`src/rtl/pipeline_hazard_scheduler_pkg.sv`:
```
// Shared definitions for the pipeline sequencing controller: FSM states,
// default producer latency and the instruction field layout.
package pipe_ctrl_pkg;

  typedef enum logic [1:0] {
    INIT  = 2'd0,
    RUN   = 2'd1,
    STALL = 2'd2,
    FLUSH = 2'd3
  } state_e;

  localparam int DEFAULT_LATENCY = 3;

  localparam int OPCODE_HI = 15;
  localparam int OPCODE_LO = 12;
  localparam int RD_HI     = 11;
  localparam int RD_LO     = 8;
  localparam int RS2_HI    = 7;
  localparam int RS2_LO    = 4;
  localparam int RS1_HI    = 3;
  localparam int RS1_LO    = 0;

endpackage

```
`src/rtl/pipeline_hazard_scheduler_scoreboard.sv`:
```
// Per-register countdown scoreboard. A nonzero entry means the register has
// a write still travelling down the pipeline and must not be read at decode.
module hazard_scoreboard
  import pipe_ctrl_pkg::*;
#(
  parameter int NREGS   = 16,
  parameter int REG_AW  = 4,
  parameter int LATENCY = DEFAULT_LATENCY
) (
  input  logic              clk,
  input  logic              reset,
  input  logic              freeze,
  input  logic              load,
  input  logic [REG_AW-1:0] load_addr,
  input  logic [REG_AW-1:0] rd_addr_a,
  input  logic [REG_AW-1:0] rd_addr_b,
  output logic              busy_a,
  output logic              busy_b,
  output logic [NREGS-1:0]  busy_mask
);

  localparam int SB_W = $clog2(LATENCY + 1);
  localparam logic [SB_W-1:0] SB_LOAD = SB_W'(LATENCY);

  logic [SB_W-1:0] sb_q [NREGS];
  logic [SB_W-1:0] sb_d [NREGS];

  // Next count: a new issue reloads its entry, every other busy entry ticks down.
  always_comb begin
    for (int i = 0; i < NREGS; i++) begin
      sb_d[i] = sb_q[i];
      if (!freeze) begin
        if (load && (load_addr == REG_AW'(i))) begin
          sb_d[i] = SB_LOAD;
        end else if (sb_q[i] != '0) begin
          sb_d[i] = sb_q[i] - 1'b1;
        end
      end
    end
  end

  // Counter storage, cleared asynchronously so no stale hazards survive reset.
  always_ff @(posedge clk or negedge reset) begin
    if (!reset) begin
      for (int i = 0; i < NREGS; i++) begin
        sb_q[i] <= '0;
      end
    end else begin
      for (int i = 0; i < NREGS; i++) begin
        sb_q[i] <= sb_d[i];
      end
    end
  end

  // Busy flags for the two decode read ports and the full mask.
  always_comb begin
    busy_a = (sb_q[rd_addr_a] != '0);
    busy_b = (sb_q[rd_addr_b] != '0);
    for (int i = 0; i < NREGS; i++) begin
      busy_mask[i] = (sb_q[i] != '0);
    end
  end

endmodule

```
`src/rtl/pipeline_hazard_scheduler.sv`:
```
// Central sequencing controller for the 5-stage pipeline: RAW stall
// detection, post-redirect / post-reset flushing, and global freeze.
module pipeline_hazard_scheduler
  import pipe_ctrl_pkg::*;
#(
  parameter int NREGS   = 16,
  parameter int REG_AW  = 4,
  parameter int LATENCY = DEFAULT_LATENCY,
  parameter int CNT_W   = 16
) (
  input  logic              clk,
  input  logic              reset,
  input  logic              dec_valid,
  input  logic [REG_AW-1:0] dec_rs1,
  input  logic [REG_AW-1:0] dec_rs2,
  input  logic [REG_AW-1:0] dec_rd,
  input  logic              dec_use_rs1,
  input  logic              dec_use_rs2,
  input  logic              dec_wre,
  input  logic              redirect,
  input  logic              ext_stall,
  output logic              pc_en,
  output logic              fd_en,
  output logic              fd_flush,
  output logic              de_en,
  output logic              de_flush,
  output logic              em_en,
  output logic              issue,
  output logic [NREGS-1:0]  busy_mask,
  output logic [CNT_W-1:0]  stall_cnt
);

  state_e           state_q, state_d;
  logic [CNT_W-1:0] stall_cnt_q, stall_cnt_d;
  logic             busy_rs1, busy_rs2;
  logic             hazard;
  logic             sb_load;

  hazard_scoreboard #(
    .NREGS   (NREGS),
    .REG_AW  (REG_AW),
    .LATENCY (LATENCY)
  ) u_scoreboard (
    .clk       (clk),
    .reset     (reset),
    .freeze    (ext_stall),
    .load      (sb_load),
    .load_addr (dec_rd),
    .rd_addr_a (dec_rs1),
    .rd_addr_b (dec_rs2),
    .busy_a    (busy_rs1),
    .busy_b    (busy_rs2),
    .busy_mask (busy_mask)
  );

  // Hazard uses only the registered scoreboard, so an instruction never sees its own rd.
  always_comb begin
    hazard = dec_valid & ((dec_use_rs1 & busy_rs1) | (dec_use_rs2 & busy_rs2));
  end

  // Output decode and next-state: freeze beats redirect, redirect beats hazard, hazard beats issue.
  always_comb begin
    pc_en       = 1'b0;
    fd_en       = 1'b0;
    fd_flush    = 1'b0;
    de_en       = 1'b0;
    de_flush    = 1'b0;
    em_en       = 1'b0;
    issue       = 1'b0;
    sb_load     = 1'b0;
    state_d     = state_q;
    stall_cnt_d = stall_cnt_q;
    if (!reset) begin
      fd_flush = 1'b1;
      de_flush = 1'b1;
    end else if (ext_stall) begin
      state_d = state_q;
    end else begin
      case (state_q)
        INIT: begin
          pc_en    = 1'b1;
          fd_flush = 1'b1;
          de_flush = 1'b1;
          em_en    = 1'b1;
          state_d  = RUN;
        end
        FLUSH: begin
          pc_en    = 1'b1;
          fd_flush = 1'b1;
          de_flush = 1'b1;
          em_en    = 1'b1;
          state_d  = redirect ? FLUSH : RUN;
        end
        RUN, STALL: begin
          if (redirect) begin
            pc_en    = 1'b1;
            fd_en    = 1'b1;
            fd_flush = 1'b1;
            de_en    = 1'b1;
            de_flush = 1'b1;
            em_en    = 1'b1;
            state_d  = FLUSH;
          end else if (hazard) begin
            de_en       = 1'b1;
            de_flush    = 1'b1;
            em_en       = 1'b1;
            stall_cnt_d = (&stall_cnt_q) ? stall_cnt_q : stall_cnt_q + 1'b1;
            state_d     = STALL;
          end else begin
            pc_en   = 1'b1;
            fd_en   = 1'b1;
            de_en   = 1'b1;
            em_en   = 1'b1;
            issue   = dec_valid;
            sb_load = dec_valid & dec_wre;
            state_d = RUN;
          end
        end
        default: state_d = INIT;
      endcase
    end
  end

  // State and stall statistics registers.
  always_ff @(posedge clk or negedge reset) begin
    if (!reset) begin
      state_q     <= INIT;
      stall_cnt_q <= '0;
    end else begin
      state_q     <= state_d;
      stall_cnt_q <= stall_cnt_d;
    end
  end

  assign stall_cnt = stall_cnt_q;

endmodule

```
`config.mk`:
```
export PLATFORM = ihp-sg13g2
export DESIGN_NAME = pipeline_hazard_scheduler
export DESIGN_NICKNAME = d
export VERILOG_FILES = /design/src/rtl/pipeline_hazard_scheduler_pkg.sv /design/src/rtl/pipeline_hazard_scheduler_scoreboard.sv /design/src/rtl/pipeline_hazard_scheduler.sv
export SDC_FILE = /design/constraint.sdc
export NUM_CORES = 1
export LEC_CHECK = 0
export BUFFER_PORTS_ARGS = -buffer_cell sg13g2_buf_4
export CAP_MARGIN = 20
export CORE_UTILIZATION = 57
export CTS_CLUSTER_DIAMETER = 80
export CTS_CLUSTER_SIZE = 8
export DETAILED_ROUTE_END_ITERATION = 10
export GPL_TIMING_DRIVEN = 0
export HOLD_SLACK_MARGIN = 0.06
export PLACE_DENSITY = 0.82
export SYNTH_ARGS = -nofsm -noshare
export SYNTH_HDL_FRONTEND = slang
export SYNTH_SLANG_ARGS = --single-unit
export TNS_END_PERCENT = 1
```
`constraint.sdc`:
```
create_clock -name clk -period 1.9 [get_ports clk]
set_clock_uncertainty 0.05 [all_clocks]
set_input_delay 0.095 -clock clk [delete_from_list [all_inputs] [get_ports clk]]
set_output_delay 0.095 -clock clk [all_outputs]
set_load 0.005 [all_outputs]
```
* Yosys cells after proc, flatten, opt, wreduce, memory -nomap -nowiden
Index checks and enable logic that the tools add are counted.
Widths: inputs -> output; s select.
** Storage, ports and cells
- Register bits :: 50
- Input bits :: 20
- Output and inout bits :: 39
- Logic and storage cells :: 214
** Operators by class
- Add/subtract/negate cells :: 17
- $lt $le $gt $ge :: 2
- Equal/unequal tests :: 18
- Muxes and demuxes :: 75
- Bitwise operators :: 10
- Reductions and logical operators :: 74
** Operators with widths (count)
- $mux 2 :: 39
- $reduce_bool 2->1 :: 34
- $reduce_and 2->1 :: 17
- $eq 4x4->1 const B :: 8
- $sub 2x1->2 const B :: 16
- $mux 1 :: 30
- $add 16x1->16 const B :: 1
- $bmux 2 s4 :: 2
- $eq 4x3->1 const B :: 4
- $logic_and 1x1->1 :: 16
- $reduce_and 16->1 :: 1
- $ge 5x5->1 const B :: 2
- $not 4->5 :: 2
- $eq 4x2->1 const B :: 2
- $pmux 1 s2 :: 3
- $pmux 2 s3 :: 1
- $reduce_and 6->1 :: 1
- $and 1x1->1 :: 4
- $eq 2x2->1 const B :: 2
- $eq 4x1->1 const B :: 1
- $logic_not 4->1 :: 1
- $reduce_or 2->1 :: 2
- $reduce_or 4->1 :: 1
- $not 1->1 :: 3
- other kinds (3) :: 3

* Depth between registers and ports, before layout
Gate-level depths: netlist of run 1.
- Depth after elaboration :: 16
- Depth in mapped cells :: 10

* Cells and area by module
From an unflattened synthesis of run 1, not the netlist that was laid out.
** Unflattened totals
- Cell total of the unflattened synthesis :: 315
- Area, all modules :: 5098.2 µm²
** By module, submodules not included
- hazard_scoreboard :: times used 1, cells each 212, area each 3365.6 µm², sequential area each 1567.6 µm²
- pipeline_hazard_scheduler :: times used 1, cells each 103, area each 1732.7 µm², sequential area each 881.8 µm²

* Least setup slack after synthesis of run 1
Ideal clock, no wire load.
- Path type :: reg2reg
- Start point :: register stall_cnt_q[1], in the netlist stall_cnt[1]
- End point :: register stall_cnt_q[6], in the netlist stall_cnt[6]
- Data arrival time :: 1.382 ns
- Required time :: 1.720 ns
- Path slack :: 0.337 ns
- Cell stages (with the launch flop) :: 10
- Buffers on the path :: 2
- Clock period less this slack :: 1.563 ns
- Cell sequence :: dfrbpq_1 > and4_2 > nand3_1 > nor3_2 > and4_1 > and4_1 > buf_8 > buf_16 > nor4_1 > xor2_1
** Between the ends
- Cells in the longest elaborated chain, start to end :: 3
** Ends and longest elaborated chain
- start: declaration :: RTL line pipeline_hazard_scheduler.sv:34 : logic [CNT_W-1:0] stall_cnt_q, stall_cnt_d;
- start signal: assignment :: RTL line pipeline_hazard_scheduler.sv:131 : stall_cnt_q <= stall_cnt_d;
- branches (longest 3 deep; another with $add 16x1->16)
Several ways; the timed one is not identified.
A chain may end at the register's enable or synchronous reset.

* Final worst setup path of run 1
- Start point :: register u_scoreboard.sb_q[18] in the netlist's numbering
- End point :: output de_flush
** Between the ends
- Cells in the longest elaborated chain, start to end :: 12
** Ends and longest elaborated chain
- start: declaration :: RTL line pipeline_hazard_scheduler_scoreboard.sv:25 : logic [SB_W-1:0] sb_q [NREGS];
- start signal: indexed assignment :: RTL line pipeline_hazard_scheduler_scoreboard.sv:50 : sb_q[i] <= sb_d[i];
- $bmux 2 s4 (on tied branches) :: RTL line pipeline_hazard_scheduler_scoreboard.sv:57, pipeline_hazard_scheduler_scoreboard.sv:58
- $mux 2 (on tied branches) (2 in series) :: RTL line pipeline_hazard_scheduler_scoreboard.sv:57, pipeline_hazard_scheduler_scoreboard.sv:58
- $reduce_bool 2->1 (on tied branches) :: RTL line pipeline_hazard_scheduler_scoreboard.sv:57, pipeline_hazard_scheduler_scoreboard.sv:58
- $and 1x1->1 :: RTL line pipeline_hazard_scheduler.sv:58 : hazard = dec_valid & ((dec_use_rs1 & busy_rs1) | (dec_use_rs2 & busy_rs2));
- $or 1x1->1 * :: RTL line pipeline_hazard_scheduler.sv:58
- $and 1x1->1 * :: RTL line pipeline_hazard_scheduler.sv:58
- $mux 1 * :: RTL line pipeline_hazard_scheduler.sv:103 : end else if (hazard) begin
- $mux 1 * :: RTL line pipeline_hazard_scheduler.sv:95 : if (redirect) begin
- $pmux 1 s2 * :: RTL line pipeline_hazard_scheduler.sv:79 : case (state_q)
- $mux 1 * :: RTL line pipeline_hazard_scheduler.sv:76 : end else if (ext_stall) begin
- $mux 1 * :: RTL line pipeline_hazard_scheduler.sv:73 : if (!reset) begin
- end: declaration :: RTL line pipeline_hazard_scheduler.sv:26 : output logic de_flush,
Every way passes the cells marked *; elsewhere a longest branch is shown, timed or not. The select of a mux whose other input is x is not followed.

==> results of run 1 <==
## through the flow
stage | utilization | setup TNS (ns) | hold WS, ns | power, mW | cell area [µm²]
3_3_place_gp | 0.679 | 0 | 0.229 | 1.63 | 6220
5_1_grt | 0.747 | -0.0752 | 0.107 | 2.14 | 6840
6_report | 0.747 | 0 | 0.117 | 2.07 | 6840
3_5_place_dp | 0.697 | -1.15 | 0.233 | 1.64 | 6390
2_1_floorplan | - | 0 | 0.142 | 1.55 | 5440
4_1_cts | 0.731 | 0 | 0.0983 | 2.06 | 6700
## sequential cells by signal, summed over array words and instances (netlist names)
signal,cells
stall_cnt,16
state_q,2
u_scoreboard.sb_q,32
## layout make-up
class,instances,area [µm²]
multi-input combinational,241,2640
inverter,29,161
timing repair buffer,89,1160
clock buffer,9,131
buffer,19,256
fill,401,2320
sequential,50,2460
clock inverter,6,32.7
## layer usage
| metal | vias up | global-route usage | share of wire |
|---|---|---|---|
| Metal1 | 1426 | - | - |
| Metal2 | 1356 | 0.237 | 0.49 |
| Metal3 | 72 | 0.147 | 0.46 |
| Metal4 | 0 | 0.00188 | 0.049 |
| Metal5 | - | 0 | 0 |
## worst paths after layout
check / endpoint / cells past startpoint / from / slack (ns)
setup / recovery: de_flush / 12 / u_scoreboard.sb_q[18] / 0.08
hold / removal: u_scoreboard.sb_q[13] / 4 / dec_rd[2] / 0.12
setup reg to reg: state_q[1] / 11 / u_scoreboard.sb_q[18] / 0.10
hold reg to reg: stall_cnt[3] / 1 / stall_cnt[3] / 0.25
max in group asynchronous: u_scoreboard.sb_q[9] / 5 / reset / 0.97
min in group asynchronous: u_scoreboard.sb_q[2] / 3 / reset / 0.30
## tightest hold or removal path: stages
cell,delay (ns)
buf_4,0.08
nor2b_1,0.08
nand3_1,0.06
o21ai_1,0.05
## synth_stat cells, drive strengths merged
cell type and number:
a21o 11, a21oi 9, a221oi 3, a22oi 3, and2 4, and4 6, buf 19, dfrbpq 50
inv 29, mux2 9, mux4 4, nand2 22, nand2b 13, nand3 14, nand3b 1, nand4 5
nor2 20, nor2b 8, nor3 19, nor4 5, o21ai 55, or2 10, or3 4, or4 1
xnor2 3, xor2 12
## repair_timing
| item | in CTS | in global routing |
|---|---|---|
| hold buffers | 6 | 0 |
| endpoints found under the setup margin | 16 | 21 |
| pin swaps | 0 | 5 |
| setup buffers | 2 | 4 |
| gates resized for setup | 9 | 20 |
| hold endpoints to repair | 6 | 0 |
## power by group
group	internal (mW)	total, mW	switching, mW
logic	0.101	0.201	0.100
registers	1.43	1.45	0.0141
clock network	0.184	0.422	0.237
total	1.72	2.07	0.351
## logic make-up after synthesis
kind of cell           after synthesis  synth area share
flip-flops                          50             0.450
buffers and inverters               48            0.0690
AND/OR/NAND/NOR                    132             0.236
AO/OA/AOI/OAI                       81             0.146
multiplexers                        13            0.0580
XOR/XNOR                            15            0.0400
==> metrics.csv, run 1 <==
stage,metric,value,unit
run_status,status,"finished, final reports clean",
routing,Metal2 wire length,5810,µm
power_and_ir_drop,Max IR drop VDD,4.87,mV
routing,WL Metal4,579,µm
floorplanning,Tapcells,0,
sta,Max Transition Viols Final,0,
cells_and_area,n_diodes,0,
clocking,CTS tree,done,
clocking,CTS root buffer,buf_4,
routing,vias per cell,6.44,
critical_path,Most common cell on crit path,buf_8,
yosys,register bit count reported by yosys,50,
placed_design,Placer Congestion,0.490,
sta,crit path time final,1.82,ns
floorplanning,Die ar.,17600,µm²
critical_path,Critical Path RT,1.75,ns
sta,period utilisation layout,0.957,
grt,"Remaining Overflow, GRT",0,
yosys,post-synthesis sequential area ratio,0.450,
critical_path,Setup CP Type,register to output port,
yosys,post-synth cell types,36,
floorplanning,starting density of the core,0.594,
yosys,number of warning messages in the yosys log,1,
routing,DR DRC count,0,
sta,final setup fails,0,
critical_path,Worst path slowest cell,dfrbpq_2,
placed_design,Placed Cells,416,
grt,GRT Resource Usage Total,0.0935,
placed_design,hpwl dp,9150,µm
critical_path,CP top delay family,buffers and inverters,
routing,wire length per cell,26.6,µm
critical_path,"slowest stage delay, CP",0.21,ns
routing,post-route ant nets,0,
worst_hold_path,Hold Path Class,input pin to register,
yosys,top cell type's share of synthesized area,0.450,
clocking,latest clock arrival within the worst-skew pair,0.23,ns
power_and_ir_drop,Leakage,198,nW
grt,first-pass GRT wire length,18600,µm
sta,slack of the critical path,0.0812,ns
cells_and_area,"commonest cells after routing, fill and taps aside","buf_4, o21ai_1, dfrbpq_1, inv_1, buf_1",
yosys,Area contributors post-synth,"dfrbpq_1, o21ai_1, xor2_1, mux2_1, inv_1",
yosys,synthesized area,5440,µm²
placed_design,"worst slack, placed",-0.116,ns
clocking,clk sinks,50,
floorplanning,core area,9160,µm²
floorplanning,DIE HEIGHT,133,µm
power_and_ir_drop,pwr dens,303,nW/µm²
job,Max-cap violations,0,
yosys,Mean Syn Cell Area,16.0,µm²
critical_path,crit-path cells,"nor2_2, buf_1, mux4_1, a221oi_1, o21ai_1, and2_1, buf_8, buf_8, buf_8, nor2b_2, a21o_1, buf_4",
placed_design,IO Port Bufs,54,
sta,Slew @ Worst Pin,0.275,ns
cells_and_area,fin cells,443,
routing,wire length on Metal3,5400,µm
sta,setup repair after global routing missed its margin,yes,
clocking,H-tree levels,3,
cells_and_area,Nets,459,
cells_and_area,"most common cell after layout, fill and taps aside",buf_4,
critical_path,Buf/Inv on CP,5,
routing,Iteration-0 DRC Markers,291,
critical_path,"Max FO, Critical Path",8,
cells_and_area,Area Growth Syn to Fin,25.8,%
critical_path,Critical Path AT,1.67,ns
clocking,Worst-path clk slew,0.05,ns
yosys,largest area contributor in the netlist,dfrbpq_1,
routing,drt pass-1 iters,4,
routing,final WL,11800,µm
sta,fmax,0.550,GHz
critical_path,Worst Setup Start Kind,register,
floorplanning,chip width,133,µm
clocking,clk buf depth,2,
clocking,CTS Buf Count,9,
yosys,Syn Nets,359,
grt,vias in the first global route,2859,
routing,Vias,2854,
sta,max-fanout violation count,0,
floorplanning,I/O Pins,59,
floorplanning,row count,25,
sta,worst rel slew slack,0.890,
grt,initial antenna violation count,0,
yosys,Syn Inst Count,339,
sta,Final Hold Fails,0,
grt,largest net degree at the start of global routing,9,
critical_path,Crit. End Element,output port,
cells_and_area,layout cell share with drive strength beyond 1,0.244,
Power figures use the tool's default switching activity.
==> inputs of run 2 (changes only) <==
--- a/config.mk
+++ b/config.mk
@@ -7,13 +7,15 @@
 export LEC_CHECK = 0
 export BUFFER_PORTS_ARGS = -buffer_cell sg13g2_buf_4
 export CAP_MARGIN = 20
-export CORE_UTILIZATION = 57
+export CELL_PAD_IN_SITES_DETAIL_PLACEMENT = 1
+export CELL_PAD_IN_SITES_GLOBAL_PLACEMENT = 2
+export CORE_UTILIZATION = 37
 export CTS_CLUSTER_DIAMETER = 80
 export CTS_CLUSTER_SIZE = 8
 export DETAILED_ROUTE_END_ITERATION = 10
 export GPL_TIMING_DRIVEN = 0
 export HOLD_SLACK_MARGIN = 0.06
-export PLACE_DENSITY = 0.82
+export PLACE_DENSITY_LB_ADDON = 0.1
 export SYNTH_ARGS = -nofsm -noshare
 export SYNTH_HDL_FRONTEND = slang
 export SYNTH_SLANG_ARGS = --single-unit
==> metrics.csv, run 2 (same netlist as run 1, synthesis figures left out) <==
stage,metric,value,unit
run_status,status,"finished, final reports clean",
sta,fmax,0.544,GHz
power_and_ir_drop,Overall Power,2.10,mW
floorplanning,starting density of the core,0.384,
floorplanning,I/O Pins,59,
cells_and_area,fin cells,471,
sta,max-fanout violation count,0,
cells_and_area,# fillers,959,
sta,Max Transition Viols Final,0,
placed_design,IO Port Bufs,54,
routing,post-route ant nets,0,
clocking,Worst-path clk slew,0.05,ns
worst_hold_path,Hold Path Class,input pin to register,
sta,setup repair after global routing missed its margin,yes,
critical_path,Crit. End Element,output port,
sta,setup TNS,0,ns
cells_and_area,Reg area,2480,µm²
power_and_ir_drop,pwr dens,293,nW/µm²
sta,slack of the critical path,0.0607,ns
critical_path,Worst Setup Start Kind,register,
cells_and_area,n_diodes,0,
routing,final WL,13600,µm
placed_design,"worst slack, placed",-0.536,ns
routing,wire length per cell,28.8,µm
grt,GRT Resource Usage Total,0.0759,
sta,worst rel slew slack,0.903,
routing,drt pass-1 iters,4,
clocking,clk sinks,50,
cells_and_area,largest reg by FF count,u_scoreboard.sb_q,
routing,Iteration-0 DRC Markers,98,
critical_path,Critical Path RT,1.75,ns
critical_path,Setup CP Type,register to output port,
placed_design,Placed Cells,415,
sta,period utilisation layout,0.968,
routing,Vias,2785,
clocking,CTS Buf Count,9,
grt,first-pass GRT wire length,20700,µm
floorplanning,core area,14200,µm²
cells_and_area,Nets,487,
power_and_ir_drop,Max IR drop VDD,2.11,mV
routing,vias per cell,5.91,
grt,initial antenna violation count,0,
floorplanning,Tapcells,0,
clocking,H-tree levels,3,
clocking,CTS root buffer,buf_4,
cells_and_area,"most common cell after layout, fill and taps aside",buf_4,
floorplanning,DIE HEIGHT,156,µm
cells_and_area,Largest register FFs,32,
cells_and_area,"commonest cells after routing, fill and taps aside","buf_4, buf_1, o21ai_1, dfrbpq_1, inv_1",
power_and_ir_drop,Leakage,447,nW
cells_and_area,Area Growth Syn to Fin,31.4,%
sta,final setup fails,0,
grt,"Remaining Overflow, GRT",0,
floorplanning,Die ar.,24400,µm²
grt,vias in the first global route,3024,
sta,Slew @ Worst Pin,0.242,ns
critical_path,Critical Path AT,1.69,ns
placed_design,Placer Congestion,0.476,
clocking,clk buf depth,2,
floorplanning,row count,31,
sta,final hold slack,0.0803,ns
cells_and_area,layout cell share with drive strength beyond 1,0.276,
sta,crit path time final,1.84,ns
placed_design,hpwl dp,10400,µm
routing,DR DRC count,0,
job,Max-cap violations,0,
clocking,latest clock arrival within the worst-skew pair,0.24,ns
critical_path,"Max FO, Critical Path",8,
floorplanning,chip width,156,µm
clocking,CTS tree,done,
grt,largest net degree at the start of global routing,9,
sta,Final Hold Fails,0,
cells_and_area,area of the multi-input gates,2670,µm²
==> run 2: cell count changes in the layout (fill, tap and decap cells not counted), moves of 4 or more <==
cell / delta
dfrbpq_1: -10
buf_1: +27
inv_1: -4
dfrbpq_2: +10
==> run 2: critical path, stage by stage (launching register included) <==
cell,delay [ns]
dfrbpq_2,0.20
or2_1,0.15
mux2_1,0.14
mux4_1,0.20
a22oi_1,0.12
buf_1,0.10
and2_1,0.10
buf_8,0.09
buf_16,0.07
buf_16,0.07
nor2b_2,0.04
a21o_1,0.12
buf_4,0.07
==> run 2: per-stage QoR <==
stage,area [µm²],util
floorplan,5440,-
global placement,6220,0.439
detailed placement,6380,0.450
CTS,6950,0.490
global route,7150,0.504
finish,7150,0.504
==> run 2: final timing paths <==
check | from | endpoint | slack, ns | depth (start not counted)
min reg2reg | stall_cnt[3] | stall_cnt[3] | 0.25 | 1
min | dec_rd[1] | u_scoreboard.sb_q[0] | 0.08 | 3
max in group asynchronous | reset | u_scoreboard.sb_q[8] | 1.02 | 4
max reg2reg | u_scoreboard.sb_q[27] | state_q[0] | 0.12 | 15
min in group asynchronous | reset | u_scoreboard.sb_q[24] | 0.15 | 2
max | u_scoreboard.sb_q[27] | de_flush | 0.06 | 12
==> run 2: report_power, final <==
part	total [mW]	internal [mW]	switching, mW
registers	1.45	1.43	0.0139
clock network	0.436	0.185	0.251
logic	0.213	0.108	0.105
total	2.10	1.73	0.370
==> run 2: final cells by class <==
cell class,instances,share of cell area
repair buffers,117,0.195
clock inverters,6,0.00457
plain buffers,19,0.0388
flip-flops and latches,50,0.347
multi-input cells,241,0.373
clock buffers,9,0.0183
inverters,29,0.0241
==> run 2: timing repair <==
item	in CTS	in global routing
pin swaps	10	15
endpoints found under the setup margin	45	23
gates resized for setup	34	24
hold endpoints to repair	10	0
hold buffers	4	0
setup buffers	29	13
==> run 2: metal layers <==
| metal | routed length, µm | share of wire | global-route usage | up-vias |
|---|---|---|---|---|
| Metal2 | 7180 | 0.53 | 0.182 | 1285 |
| Metal1 | - | - | - | 1474 |
| Metal3 | 6230 | 0.46 | 0.127 | 26 |
| Metal4 | 164 | 0.012 | 0 | 0 |
| Metal5 | 0 | 0 | 0 | - |
